===== config.mk =====
export PLATFORM = ihp-sg13g2
export DESIGN_NAME = tnoc_input_vc_buffer
export DESIGN_NICKNAME = d
export VERILOG_FILES = /design/src/rtl/tnoc_pkg.sv /design/src/rtl/tnoc_vc_fifo.sv /design/src/rtl/tnoc_input_vc_buffer.sv
export SDC_FILE = /design/constraint.sdc
export NUM_CORES = 1
export LEC_CHECK = 0
export ABC_AREA = 1
export BUFFER_PORTS_ARGS = -buffer_cell sg13g2_buf_2
export CAP_MARGIN = 25
export CORE_AREA = 20 20 216 414
export DETAILED_ROUTE_END_ITERATION = 16
export DIE_AREA = 0 0 236 434
export HOLD_SLACK_MARGIN = 0.06
export PLACE_DENSITY = 0.9
export SLEW_MARGIN = 5
export SYNTH_ARGS = -nofsm -noshare
export SYNTH_HDL_FRONTEND = slang
export SYNTH_SLANG_ARGS = --single-unit

===== constraint.sdc =====
create_clock -name i_clk -period 1.4 [get_ports i_clk]
set_clock_uncertainty 0.1 [all_clocks]
set_input_delay 0.42 -clock i_clk [delete_from_list [all_inputs] [get_ports i_clk]]
set_output_delay 0.42 -clock i_clk [all_outputs]
set_load 0.01 [all_outputs]

===== src/rtl/tnoc_pkg.sv =====
// tnoc_pkg: shared flit field positions, count sizing and packet state type
package tnoc_pkg;
    localparam int TAIL_FROM_MSB = 0;
    localparam int HEAD_FROM_MSB = 1;

    function automatic int count_width(input int depth);
        return $clog2(depth + 1);
    endfunction

    typedef enum logic {IDLE, IN_PACKET} pkt_state_t;
endpackage


===== src/rtl/tnoc_vc_fifo.sv =====
// tnoc_vc_fifo: single-VC flit FIFO with occupancy and registered vc_available
module tnoc_vc_fifo import tnoc_pkg::*; #(
    parameter int FLIT_WIDTH = 64,
    parameter int DEPTH = 4,
    parameter int THRESHOLD = 2,
    parameter int CW = count_width(DEPTH)
) (
    input  logic                  clk,
    input  logic                  rst_n,
    input  logic                  push,
    input  logic                  pop,
    input  logic [FLIT_WIDTH-1:0] flit_in,
    output logic [FLIT_WIDTH-1:0] flit_out,
    output logic                  valid,
    output logic                  full,
    output logic                  vc_available,
    output logic [CW-1:0]         count
);
    localparam int PW = $clog2(DEPTH);
    logic [FLIT_WIDTH-1:0] mem [DEPTH];
    logic [PW-1:0] wr_ptr, rd_ptr;
    logic [CW-1:0] count_next;
    assign count_next = count + CW'(push) - CW'(pop);
    assign valid = count != '0;
    assign full = count == CW'(DEPTH);
    assign flit_out = mem[rd_ptr];
    always_ff @(posedge clk or negedge rst_n) begin
        if (!rst_n) begin
            wr_ptr <= '0;
            rd_ptr <= '0;
            count <= '0;
            vc_available <= 1'b1;
        end else begin
            if (push) wr_ptr <= (wr_ptr == PW'(DEPTH - 1)) ? '0 : wr_ptr + 1'b1;
            if (pop) rd_ptr <= (rd_ptr == PW'(DEPTH - 1)) ? '0 : rd_ptr + 1'b1;
            count <= count_next;
            vc_available <= (CW'(DEPTH) - count_next) >= CW'(THRESHOLD);
        end
    end
    // storage is intentionally left unreset
    always_ff @(posedge clk) begin
        if (push) mem[wr_ptr] <= flit_in;
    end
endmodule


===== src/rtl/tnoc_input_vc_buffer.sv =====
// tnoc_input_vc_buffer: per-VC input flit buffering with lowest-VC-wins ready masking
module tnoc_input_vc_buffer import tnoc_pkg::*; #(
    parameter int VCS = 2,
    parameter int FLIT_WIDTH = 64,
    parameter int DEPTH = 4,
    parameter int THRESHOLD = 2
) (
    input  logic                                i_clk,
    input  logic                                i_rst_n,
    input  logic [VCS-1:0]                      i_valid,
    output logic [VCS-1:0]                      o_ready,
    input  logic [FLIT_WIDTH-1:0]               i_flit,
    output logic [VCS-1:0]                      o_vc_available,
    output logic [VCS-1:0]                      o_valid,
    input  logic [VCS-1:0]                      i_ready,
    output logic [VCS*FLIT_WIDTH-1:0]           o_flit,
    output logic [VCS*count_width(DEPTH)-1:0]   o_occupancy
);
    localparam int CW = count_width(DEPTH);
    logic [VCS-1:0] full, push, pop, lower;
    logic head, tail;
    pkt_state_t state [VCS];
    // lower[v] is set when any VC below v is requesting
    assign lower = ~(i_valid ^ (i_valid - VCS'(1)));
    assign o_ready = ~full & ~lower;
    assign push = i_valid & o_ready;
    assign pop = o_valid & i_ready;
    assign head = i_flit[FLIT_WIDTH-1-HEAD_FROM_MSB];
    assign tail = i_flit[FLIT_WIDTH-1-TAIL_FROM_MSB];
    for (genvar v = 0; v < VCS; v++) begin : g_vc
        tnoc_vc_fifo #(
            .FLIT_WIDTH(FLIT_WIDTH),
            .DEPTH(DEPTH),
            .THRESHOLD(THRESHOLD),
            .CW(CW)
        ) u_fifo (
            .clk(i_clk),
            .rst_n(i_rst_n),
            .push(push[v]),
            .pop(pop[v]),
            .flit_in(i_flit),
            .flit_out(o_flit[v*FLIT_WIDTH +: FLIT_WIDTH]),
            .valid(o_valid[v]),
            .full(full[v]),
            .vc_available(o_vc_available[v]),
            .count(o_occupancy[v*CW +: CW])
        );
    end
    always_ff @(posedge i_clk or negedge i_rst_n) begin
        if (!i_rst_n) begin
            for (int v = 0; v < VCS; v++) state[v] <= IDLE;
        end else begin
            for (int v = 0; v < VCS; v++)
                if (push[v]) state[v] <= tail ? IDLE : head ? IN_PACKET : state[v];
        end
    end
    always_ff @(posedge i_clk) begin
        if (i_rst_n) begin
            assert ($onehot0(i_valid)) else $error("multiple i_valid bits set: %b", i_valid);
            for (int v = 0; v < VCS; v++)
                if (push[v]) begin
                    assert (state[v] == IN_PACKET || head) else $error("vc%0d non-head flit while idle", v);
                    assert (state[v] == IDLE || !head) else $error("vc%0d head flit inside packet", v);
                end
        end
    end
endmodule


==> results of run 1 <==
## metal layers
layer	global-route usage	vias up
Metal4	0.0368	44
Metal2	0.407	12198
Metal1	-	10676
Metal3	0.183	2592
Metal5	0.000205	-
## cells in the final DEF, fill, tap and decap left out, types with 128 or more instances in the layout
cell / count
nand2_2: 204
nand2_1: 589
buf_8: 140
a21oi_1: 145
buf_16: 168
dfrbpq_1: 518
a22oi_1: 128
buf_2: 262
tiehi: 512
o21ai_1: 512
## final cells by class
| type | count | share of cell area |
|---|---|---|
| flip-flops and latches | 528 | 0.422 |
| clock buffers | 97 | 0.0717 |
| tie cells | 512 | 0.0606 |
| multi-input cells | 1735 | 0.261 |
| repair buffers | 652 | 0.177 |
| inverters | 88 | 0.00825 |
## flip-flops by register name (all words and copies together) (netlist names)
register,cells
g_vc.u_fifo.vc_available,2
g_vc.u_fifo.wr_ptr,4
g_vc.u_fifo.mem,512
g_vc.u_fifo.count,6
g_vc.u_fifo.rd_ptr,4
## stage by stage
step                setup slack (ps)  hold slack, ps   util  cells  instance area [um2]
CTS                             -372             153  0.778   3584                59300
floorplan                       75.6             160      -   3075                48500
detailed placement              -172             175  0.694   3471                52900
global placement                -127             174  0.693   3468                52900
finish                          -377             181  0.805   3612                61400
global route                    -512             131  0.805   3612                61400
## worst max-delay path, stage by stage (launching register included)
cell and delay (ps):
dfrbpq_2 240, buf_8 140, buf_8 100, a21oi_1 100
a22oi_1 200, buf_2 150
## cells in the mapped netlist (all sizes together)
library cell  number
nand2            793
dfrbpq           528
o21ai            512
a21oi            258
buf              212
a22oi            128
inv               88
xnor2             11
nor2              10
nand3              9
nor2b              5
xor2               4
nand4              2
nor3               2
nand2b             1
tiehi              1
## power by group through the flow
| stage | Sequential [mW] | Clock [mW] | Combinational (mW) |
|---|---|---|---|
| 3_3_place_gp | 32.5 | 0 | 19.2 |
| 6_report | 33.6 | 15.1 | 27.5 |
| 3_5_place_dp | 32.7 | 0 | 19.9 |
| 5_1_grt | 33.9 | 15.6 | 29.2 |
| 4_1_cts | 33.0 | 14.8 | 23.3 |
| 2_1_floorplan | 31.8 | 0 | 11.3 |
## worst min-delay path by stage
| stage | start | to | depth (start not counted) |
|---|---|---|---|
| finish | g_vc[1].u_fifo.wr_ptr[0] | g_vc[1].u_fifo.wr_ptr[0] | 1 |
| global route | i_rst_n | g_vc[0].u_fifo.count[1] | 1 |
| CTS | i_rst_n | g_vc[0].u_fifo.count[2] | 1 |
| detailed placement | g_vc[1].u_fifo.wr_ptr[0] | g_vc[1].u_fifo.wr_ptr[0] | 1 |
| global placement | g_vc[1].u_fifo.wr_ptr[0] | g_vc[1].u_fifo.wr_ptr[0] | 1 |
| floorplan | g_vc[1].u_fifo.wr_ptr[0] | g_vc[1].u_fifo.wr_ptr[0] | 1 |
## kinds of logic after synthesis
kind of cell,count (synthesis),share of synthesized area
AO/OA/AOI/OAI,898,0.187
AND/OR/NAND/NOR,822,0.145
flip-flops,528,0.577
buffers and inverters,300,0.0862
XOR/XNOR,15,0.00486
other,1,0.000162
## repair_timing
item,4_1_cts,5_1_grt
pin swaps,93,97
setup buffers,19,30
endpoints found under the setup margin,132,229
gates resized for setup,278,214
==> flow_summary.json, run 1 <==
{
  "status": "complete, but fails checks",
  "violations": "max-fanout violations, negative setup slack",
  "start_kind": "flop",
  "h-tree-depth": 4,
  "drcViolationCount": 0,
  "synth_area_um2": 44800,
  "p_per_area_nw_per_um2": 1240,
  "grt_pass1_vias": 22437,
  "firstDrtPassIters": 5,
  "combPwrFrac": 0.361,
  "wl_metal2_mm": 65.6,
  "internal_power_mw": 52.8,
  "drive_above_1_share": 0.278,
  "nets": 3670,
  "drt-initial-drc-count": 3195,
  "die_x_um": 236,
  "hold_violations": 0,
  "hold_class": "flop to flop",
  "antenna_found_initial": 0,
  "post_drt_via_cell_ratio": 7.06,
  "yosys.area.top_type": "dfrbpq_1",
  "cts-hold-fix-buffers": 0,
  "metal3WireLength_mm": 47.1,
  "clock_latency_ps": 330,
  "grt_pass1_wl_mm": 176,
  "p_leak_nw": 1630,
  "die-area_um2": 102000,
  "worstSetupPathType": "flop to output port",
  "start_util": 0.588,
  "rsz0062_at_grt": "true",
  "required_ps": 880,
  "nWellTaps": 0,
  "worst_pin_slew_ps": 342,
  "reg2reg_to": "g_vc[0].u_fifo.mem[1][8]",
  "yosys-top-cells-area": "dfrbpq_1, nand2_1, o21ai_1, a21oi_1, a22oi_1",
  "overflow": 0,
  "area_growth_pct": 36.8,
  "top_layer": "Metal5",
  "wl_per_cell_um": 38.1,
  "cap_violations": 0,
  "cts_buffers": 83,
  "sw_frac_of_total": 0.307,
  "max_slew_margin": 0.863,
  "cp-endpoint": "o_flit[62]",
  "p_sw_mw": 23.4,
  "period_share": 1.27,
  "r2r_slack_ps": -70,
  "vdd_drop_max_mv": 34.5,
  "die_h_um": 434,
  "finalSetupViolations": 137,
  "cts_tree": "built",
  "reg2reg_from": "g_vc[0].u_fifo.count[1]",
  "multi_input_area_um2": 16000,
  "port_buffers": 209,
  "critPathCaptureType": "output port",
  "routed_wl_mm": 138,
  "gp_congestion": 0.521,
  "ys_warn_count": 1,
  "crit_start": "g_vc[0].u_fifo.rd_ptr[0]",
  "finalMaxSlewViolations": 0,
  "metal4_length_mm": 24.7,
  "rr_worst_depth": 8,
  "grt_max_degree": 17,
  "max_freq_mhz": 563,
  "power_frac_seq": 0.441,
  "clkPwrFrac": 0.198,
  "cts_sinks": 528,
  "boundaryPins": 210,
  "post-dp-hpwl_mm": 74.2,
  "fin_ws_ps": -377,
  "ys_ff_latch": 528,
  "antenna_cells": 0,
  "ys_seq_area_frac": 0.577,
  "path_clk_slew_ps": 30,
  "synth_cells": 2564,
  "routed-via-count": 25510,
  "clock_path_buffers": 3,
  "critical_path_arrival_ps": 1260,
  "nFillCells": 2283,
  "seq_area_um2": 25900,
  "rows": 103,
  "synth_top_area_share": 0.577,
  "ant_nets": 0,
  "power.total_mw": 76.3,
  "tns_ps": -38010,
  "grt_usage": 0.151,
  "fin_crit_ps": 1780,
  "syn_avg_cell_area_um2": 17.5,
  "cts_root_buffer": "buf_16",
  "synthDistinctLibCells": 24,
  "core_area_um2": 76200,
  "drv_fanout": 1,
  "worstPathMaxFanout": 8
}
Note: power is estimated with default switching activity, not from simulation.
==> inputs of run 2 (changes only) <==
Settings changed: REMOVE_ABC_BUFFERS from default to 1.
==> flow_summary.json, run 2 (synthesis gave the netlist of run 1 again) <==
{
  "status": "complete, but fails checks",
  "violations": "max-fanout violations, negative setup slack",
  "internal_power_mw": 54.3,
  "antenna_found_initial": 0,
  "whs_ps": 174,
  "area_growth_pct": 39.8,
  "critPathCaptureType": "output port",
  "crit_start": "g_vc[1].u_fifo.rd_ptr[1]",
  "grt_pass1_vias": 22400,
  "max_slew_margin": 0.883,
  "critical_path_arrival_ps": 1290,
  "final_util": 0.822,
  "reg2reg_from": "g_vc[1].u_fifo.count[0]",
  "drive_above_1_share": 0.307,
  "top_regs": "g_vc.u_fifo.mem: 512 flops, g_vc.u_fifo.count: 6 flops",
  "fin_cells": 3646,
  "cap_violations": 0,
  "p_sw_mw": 24.4,
  "die_h_um": 434,
  "cts_root_buffer": "buf_16",
  "finalMaxSlewViolations": 0,
  "cp-endpoint": "o_flit[73]",
  "die_x_um": 236,
  "wl_per_cell_um": 38.2,
  "finalInstanceArea_um2": 62700,
  "finalSetupViolations": 332,
  "max_freq_mhz": 551,
  "clkPwrFrac": 0.194,
  "cts-hold-fix-buffers": 0,
  "firstDrtPassIters": 5,
  "routed_wl_mm": 139,
  "metal4_length_mm": 24.6,
  "sw_frac_of_total": 0.310,
  "layout_common_cells": "nand2_1, dfrbpq_1, o21ai_1, tiehi, buf_2",
  "worstPathMaxFanout": 7,
  "power_frac_seq": 0.428,
  "core_area_um2": 76200,
  "hold_class": "primary input to asynchronous set/reset pin",
  "p_leak_nw": 1580,
  "antenna_cells": 0,
  "ant_nets": 0,
  "period_share": 1.30,
  "r2r_slack_ps": -210,
  "combPwrFrac": 0.378,
  "final_common_cell": "nand2_1",
  "fin_ws_ps": -414,
  "drv_fanout": 1,
  "largest_reg_flops": 512,
  "dpl.cell_count": 3493,
  "rr_worst_depth": 11,
  "port_buffers": 209,
  "die-area_um2": 102000,
  "nets": 3704,
  "hold_violations": 0,
  "grt_max_degree": 17,
  "rsz0062_at_grt": "true",
  "reg2reg_to": "g_vc[1].u_fifo.mem[0][37]",
  "routed-via-count": 25801,
  "drt-initial-drc-count": 3472,
  "drcViolationCount": 0,
  "worst_pin_slew_ps": 293,
  "place_area_um2": 52700,
  "rows": 103,
  "wl_metal2_mm": 67.6,
  "grt_pass1_wl_mm": 177,
  "overflow": 0,
  "worstSetupPathType": "flop to output port",
  "post_drt_via_cell_ratio": 7.08,
  "boundaryPins": 210,
  "fin_crit_ps": 1810,
  "grt_usage": 0.151,
  "cts_buffers": 83,
  "start_util": 0.588,
  "post-dp-hpwl_mm": 71.6,
  "top_layer": "Metal5",
  "cts_sinks": 528,
  "p_per_area_nw_per_um2": 1260,
  "metal3WireLength_mm": 46.9,
  "h-tree-depth": 4,
  "start_kind": "flop",
  "required_ps": 880,
  "gp_congestion": 0.516,
  "vdd_drop_max_mv": 44.1,
  "nWellTaps": 0,
  "top_register": "g_vc.u_fifo.mem",
  "clock_latency_ps": 330,
  "clock_path_buffers": 3,
  "cts_tree": "built",
  "path_clk_slew_ps": 30
}
run 2: cell count changes in the layout (fill, tap and decap cells not counted), sizes merged:
cell,delta
buf,+34
run 2: worst min path at each step:
stage                                        to  slack, ps  depth (start not counted)
global placement       g_vc[1].u_fifo.wr_ptr[0]        170                          1
CTS                 g_vc[0].u_fifo.vc_available        120                          1
finish              g_vc[0].u_fifo.vc_available        170                          1
floorplan              g_vc[1].u_fifo.wr_ptr[0]        160                          1
global route        g_vc[0].u_fifo.vc_available        120                          1
detailed placement     g_vc[1].u_fifo.wr_ptr[0]        170                          1
run 2: metal layers:
metal	up-vias	GRT usage
Metal3	2663	0.182
Metal1	10734	-
Metal2	12343	0.420
Metal5	-	0
Metal4	61	0.0278
run 2: cell type report:
cell class	count	area (um2)
Clock buffer	97	4400
Tie cell	512	3720
Fill cell	2224	13600
Multi-Input combinational cell	1735	16400
Inverter	88	512
Sequential cell	528	25900
Timing Repair Buffer	686	11800
run 2: stage by stage:
stage,setup TNS [ps],setup WS [ps],total power [mW]
after floorplan,-1460200,-3050,42.4
after global placement,-43530,-195,51.6
after detailed placement,-68610,-369,52.6
after CTS,-41730,-398,71.8
after global routing,-69710,-526,81.1
final,-52040,-414,78.7
run 2: critical path: stages, from the launching register on:
cell and delay (ps):
dfrbpq_2 240, inv_4 60, buf_8 90, buf_4 100, a21oi_1 150, a22oi_1 190, buf_2 140
run 2: repair_timing:
| action | in CTS | in global routing |
|---|---|---|
| pin swaps | 78 | 116 |
| setup buffers | 18 | 52 |
| gates resized for setup | 328 | 337 |
| endpoints found under the setup margin | 177 | 211 |
run 2: power by group through the flow:
stage	Combinational, mW	Clock [mW]	Sequential, mW
detailed placement	19.9	0	32.6
global placement	19.1	0	32.4
finish	29.7	15.2	33.7
global route	31.4	15.6	34.0
CTS	24.0	14.8	32.9
floorplan	10.0	0	32.4
==> inputs of run 3 (changes only) <==
Clock period 1.4 ns to 1.7 ns, I/O delays scaled along.
==> flow_summary.json, run 3 (synthesis gave the netlist of run 1 again) <==
{
  "rsz0062_at_grt": "true",
  "rr_worst_depth": 8,
  "boundaryPins": 210,
  "finalSetupViolations": 127,
  "tns_ps": -12090,
  "required_ps": 1090,
  "seq_area_um2": 25900,
  "top_register": "g_vc.u_fifo.mem",
  "nFillCells": 2431,
  "p_leak_nw": 1640,
  "multi_input_area_um2": 16100,
  "hold_violations": 0,
  "overflow": 0,
  "ant_nets": 0,
  "gp_congestion": 0.522,
  "crit_start": "g_vc[1].u_fifo.rd_ptr[0]",
  "reg2reg_from": "g_vc[0].u_fifo.count[1]",
  "p_per_area_nw_per_um2": 1030,
  "drt-initial-drc-count": 2437,
  "drive_above_1_share": 0.270,
  "critPathCaptureType": "output port",
  "fin_ws_ps": -252,
  "wl_per_cell_um": 34.4,
  "core_area_um2": 76200,
  "grt_pass1_wl_mm": 164,
  "cp-endpoint": "o_flit[91]",
  "top_regs": "g_vc.u_fifo.mem: 512 flops, g_vc.u_fifo.count: 6 flops",
  "cts_tree": "built",
  "nWellTaps": 0,
  "critical_path_arrival_ps": 1340,
  "violations": "max-fanout violations, negative setup slack",
  "final_common_cell": "nand2_1",
  "routed-via-count": 24088,
  "max_slew_margin": 0.879,
  "antenna_cells": 0,
  "vdd_drop_max_mv": 24.2,
  "cts-hold-fix-buffers": 0,
  "routed_wl_mm": 124,
  "fin_cells": 3605,
  "post-dp-hpwl_mm": 69.7,
  "grt_usage": 0.138,
  "area_growth_pct": 34.9,
  "dpl.cell_count": 3468,
  "start_util": 0.588,
  "die_h_um": 434,
  "worstPathMaxFanout": 4,
  "nets": 3663,
  "r2r_slack_ps": 60,
  "reg2reg_to": "g_vc[0].u_fifo.mem[0][34]",
  "largest_reg_flops": 512,
  "antenna_found_initial": 0,
  "post_drt_via_cell_ratio": 6.68,
  "top_layer": "Metal5",
  "clock_path_buffers": 3,
  "start_kind": "flop",
  "cap_violations": 0,
  "wl_metal2_mm": 63.9,
  "cts_sinks": 528,
  "worstSetupPathType": "flop to output port",
  "finalMaxSlewViolations": 0,
  "hold_class": "flop to flop",
  "cts_buffers": 83,
  "drv_fanout": 1,
  "max_freq_mhz": 512,
  "worst_pin_slew_ps": 304,
  "h-tree-depth": 4,
  "clock_latency_ps": 320,
  "status": "complete, but fails checks",
  "layout_common_cells": "nand2_1, dfrbpq_1, o21ai_1, tiehi, buf_2",
  "drcViolationCount": 0,
  "port_buffers": 209,
  "period_share": 1.15,
  "grt_pass1_vias": 21814,
  "metal3WireLength_mm": 42.9,
  "metal4_length_mm": 17.1,
  "cts_root_buffer": "buf_16",
  "die-area_um2": 102000,
  "firstDrtPassIters": 5,
  "path_clk_slew_ps": 30,
  "rows": 103,
  "die_x_um": 236,
  "fin_crit_ps": 1950,
  "grt_max_degree": 17
}
[run 3: how the worst min path moves through the flow]
stage,from,to,slack (ps),cells after the start
6_report,g_vc[1].u_fifo.mem[1][46],g_vc[1].u_fifo.mem[1][46],190,2
4_1_cts,g_vc[1].u_fifo.wr_ptr[0],g_vc[1].u_fifo.wr_ptr[0],180,1
5_1_grt,g_vc[1].u_fifo.mem[1][46],g_vc[1].u_fifo.mem[1][46],200,2
2_1_floorplan,g_vc[1].u_fifo.wr_ptr[0],g_vc[1].u_fifo.wr_ptr[0],160,1
3_5_place_dp,g_vc[1].u_fifo.wr_ptr[0],g_vc[1].u_fifo.wr_ptr[0],180,1
3_3_place_gp,g_vc[1].u_fifo.wr_ptr[0],g_vc[1].u_fifo.wr_ptr[0],170,1
[run 3: critical path, stage by stage (launching register included)]
cell and delay [ps]:
dfrbpq_2 260, buf_8 130, buf_16 80, buf_2 90
a21oi_1 130, a22oi_1 190, buf_2 140
[run 3: timing repair]
action	CTS	global route
endpoints found under the setup margin	128	128
setup buffers	12	33
gates resized for setup	304	300
pin swaps	80	105
[run 3: final cells by class]
type,count,share of cell area
multi-input combinational,1735,0.267
sequential,528,0.428
inverter,88,0.00846
clock buffer,97,0.0727
timing repair buffer,645,0.163
tie,512,0.0614
[run 3: where the power goes]
group | internal [mW] | switching, mW
Combinational | 10.5 | 11.7
Clock | 8.28 | 4.13
Sequential | 24.7 | 2.84
Total | 43.4 | 18.7
[run 3: metrics by stage]
stage	setup slack [ps]	utilization	cell area [um2]	hold slack (ps)	power [mW]
2_1_floorplan	-2840	-	45200	160	35.0
3_3_place_gp	41.4	0.670	51100	170	41.2
3_5_place_dp	-39.9	0.671	51200	177	41.9
4_1_cts	-177	0.756	57700	183	57.0
5_1_grt	-350	0.794	60500	201	64.2
6_report	-252	0.794	60500	188	62.1
[run 3: layer usage]
layer,vias to the layer above,track usage
Metal1,10642,-
Metal4,23,0.0258
Metal5,-,0
Metal2,11466,0.375
Metal3,1957,0.174
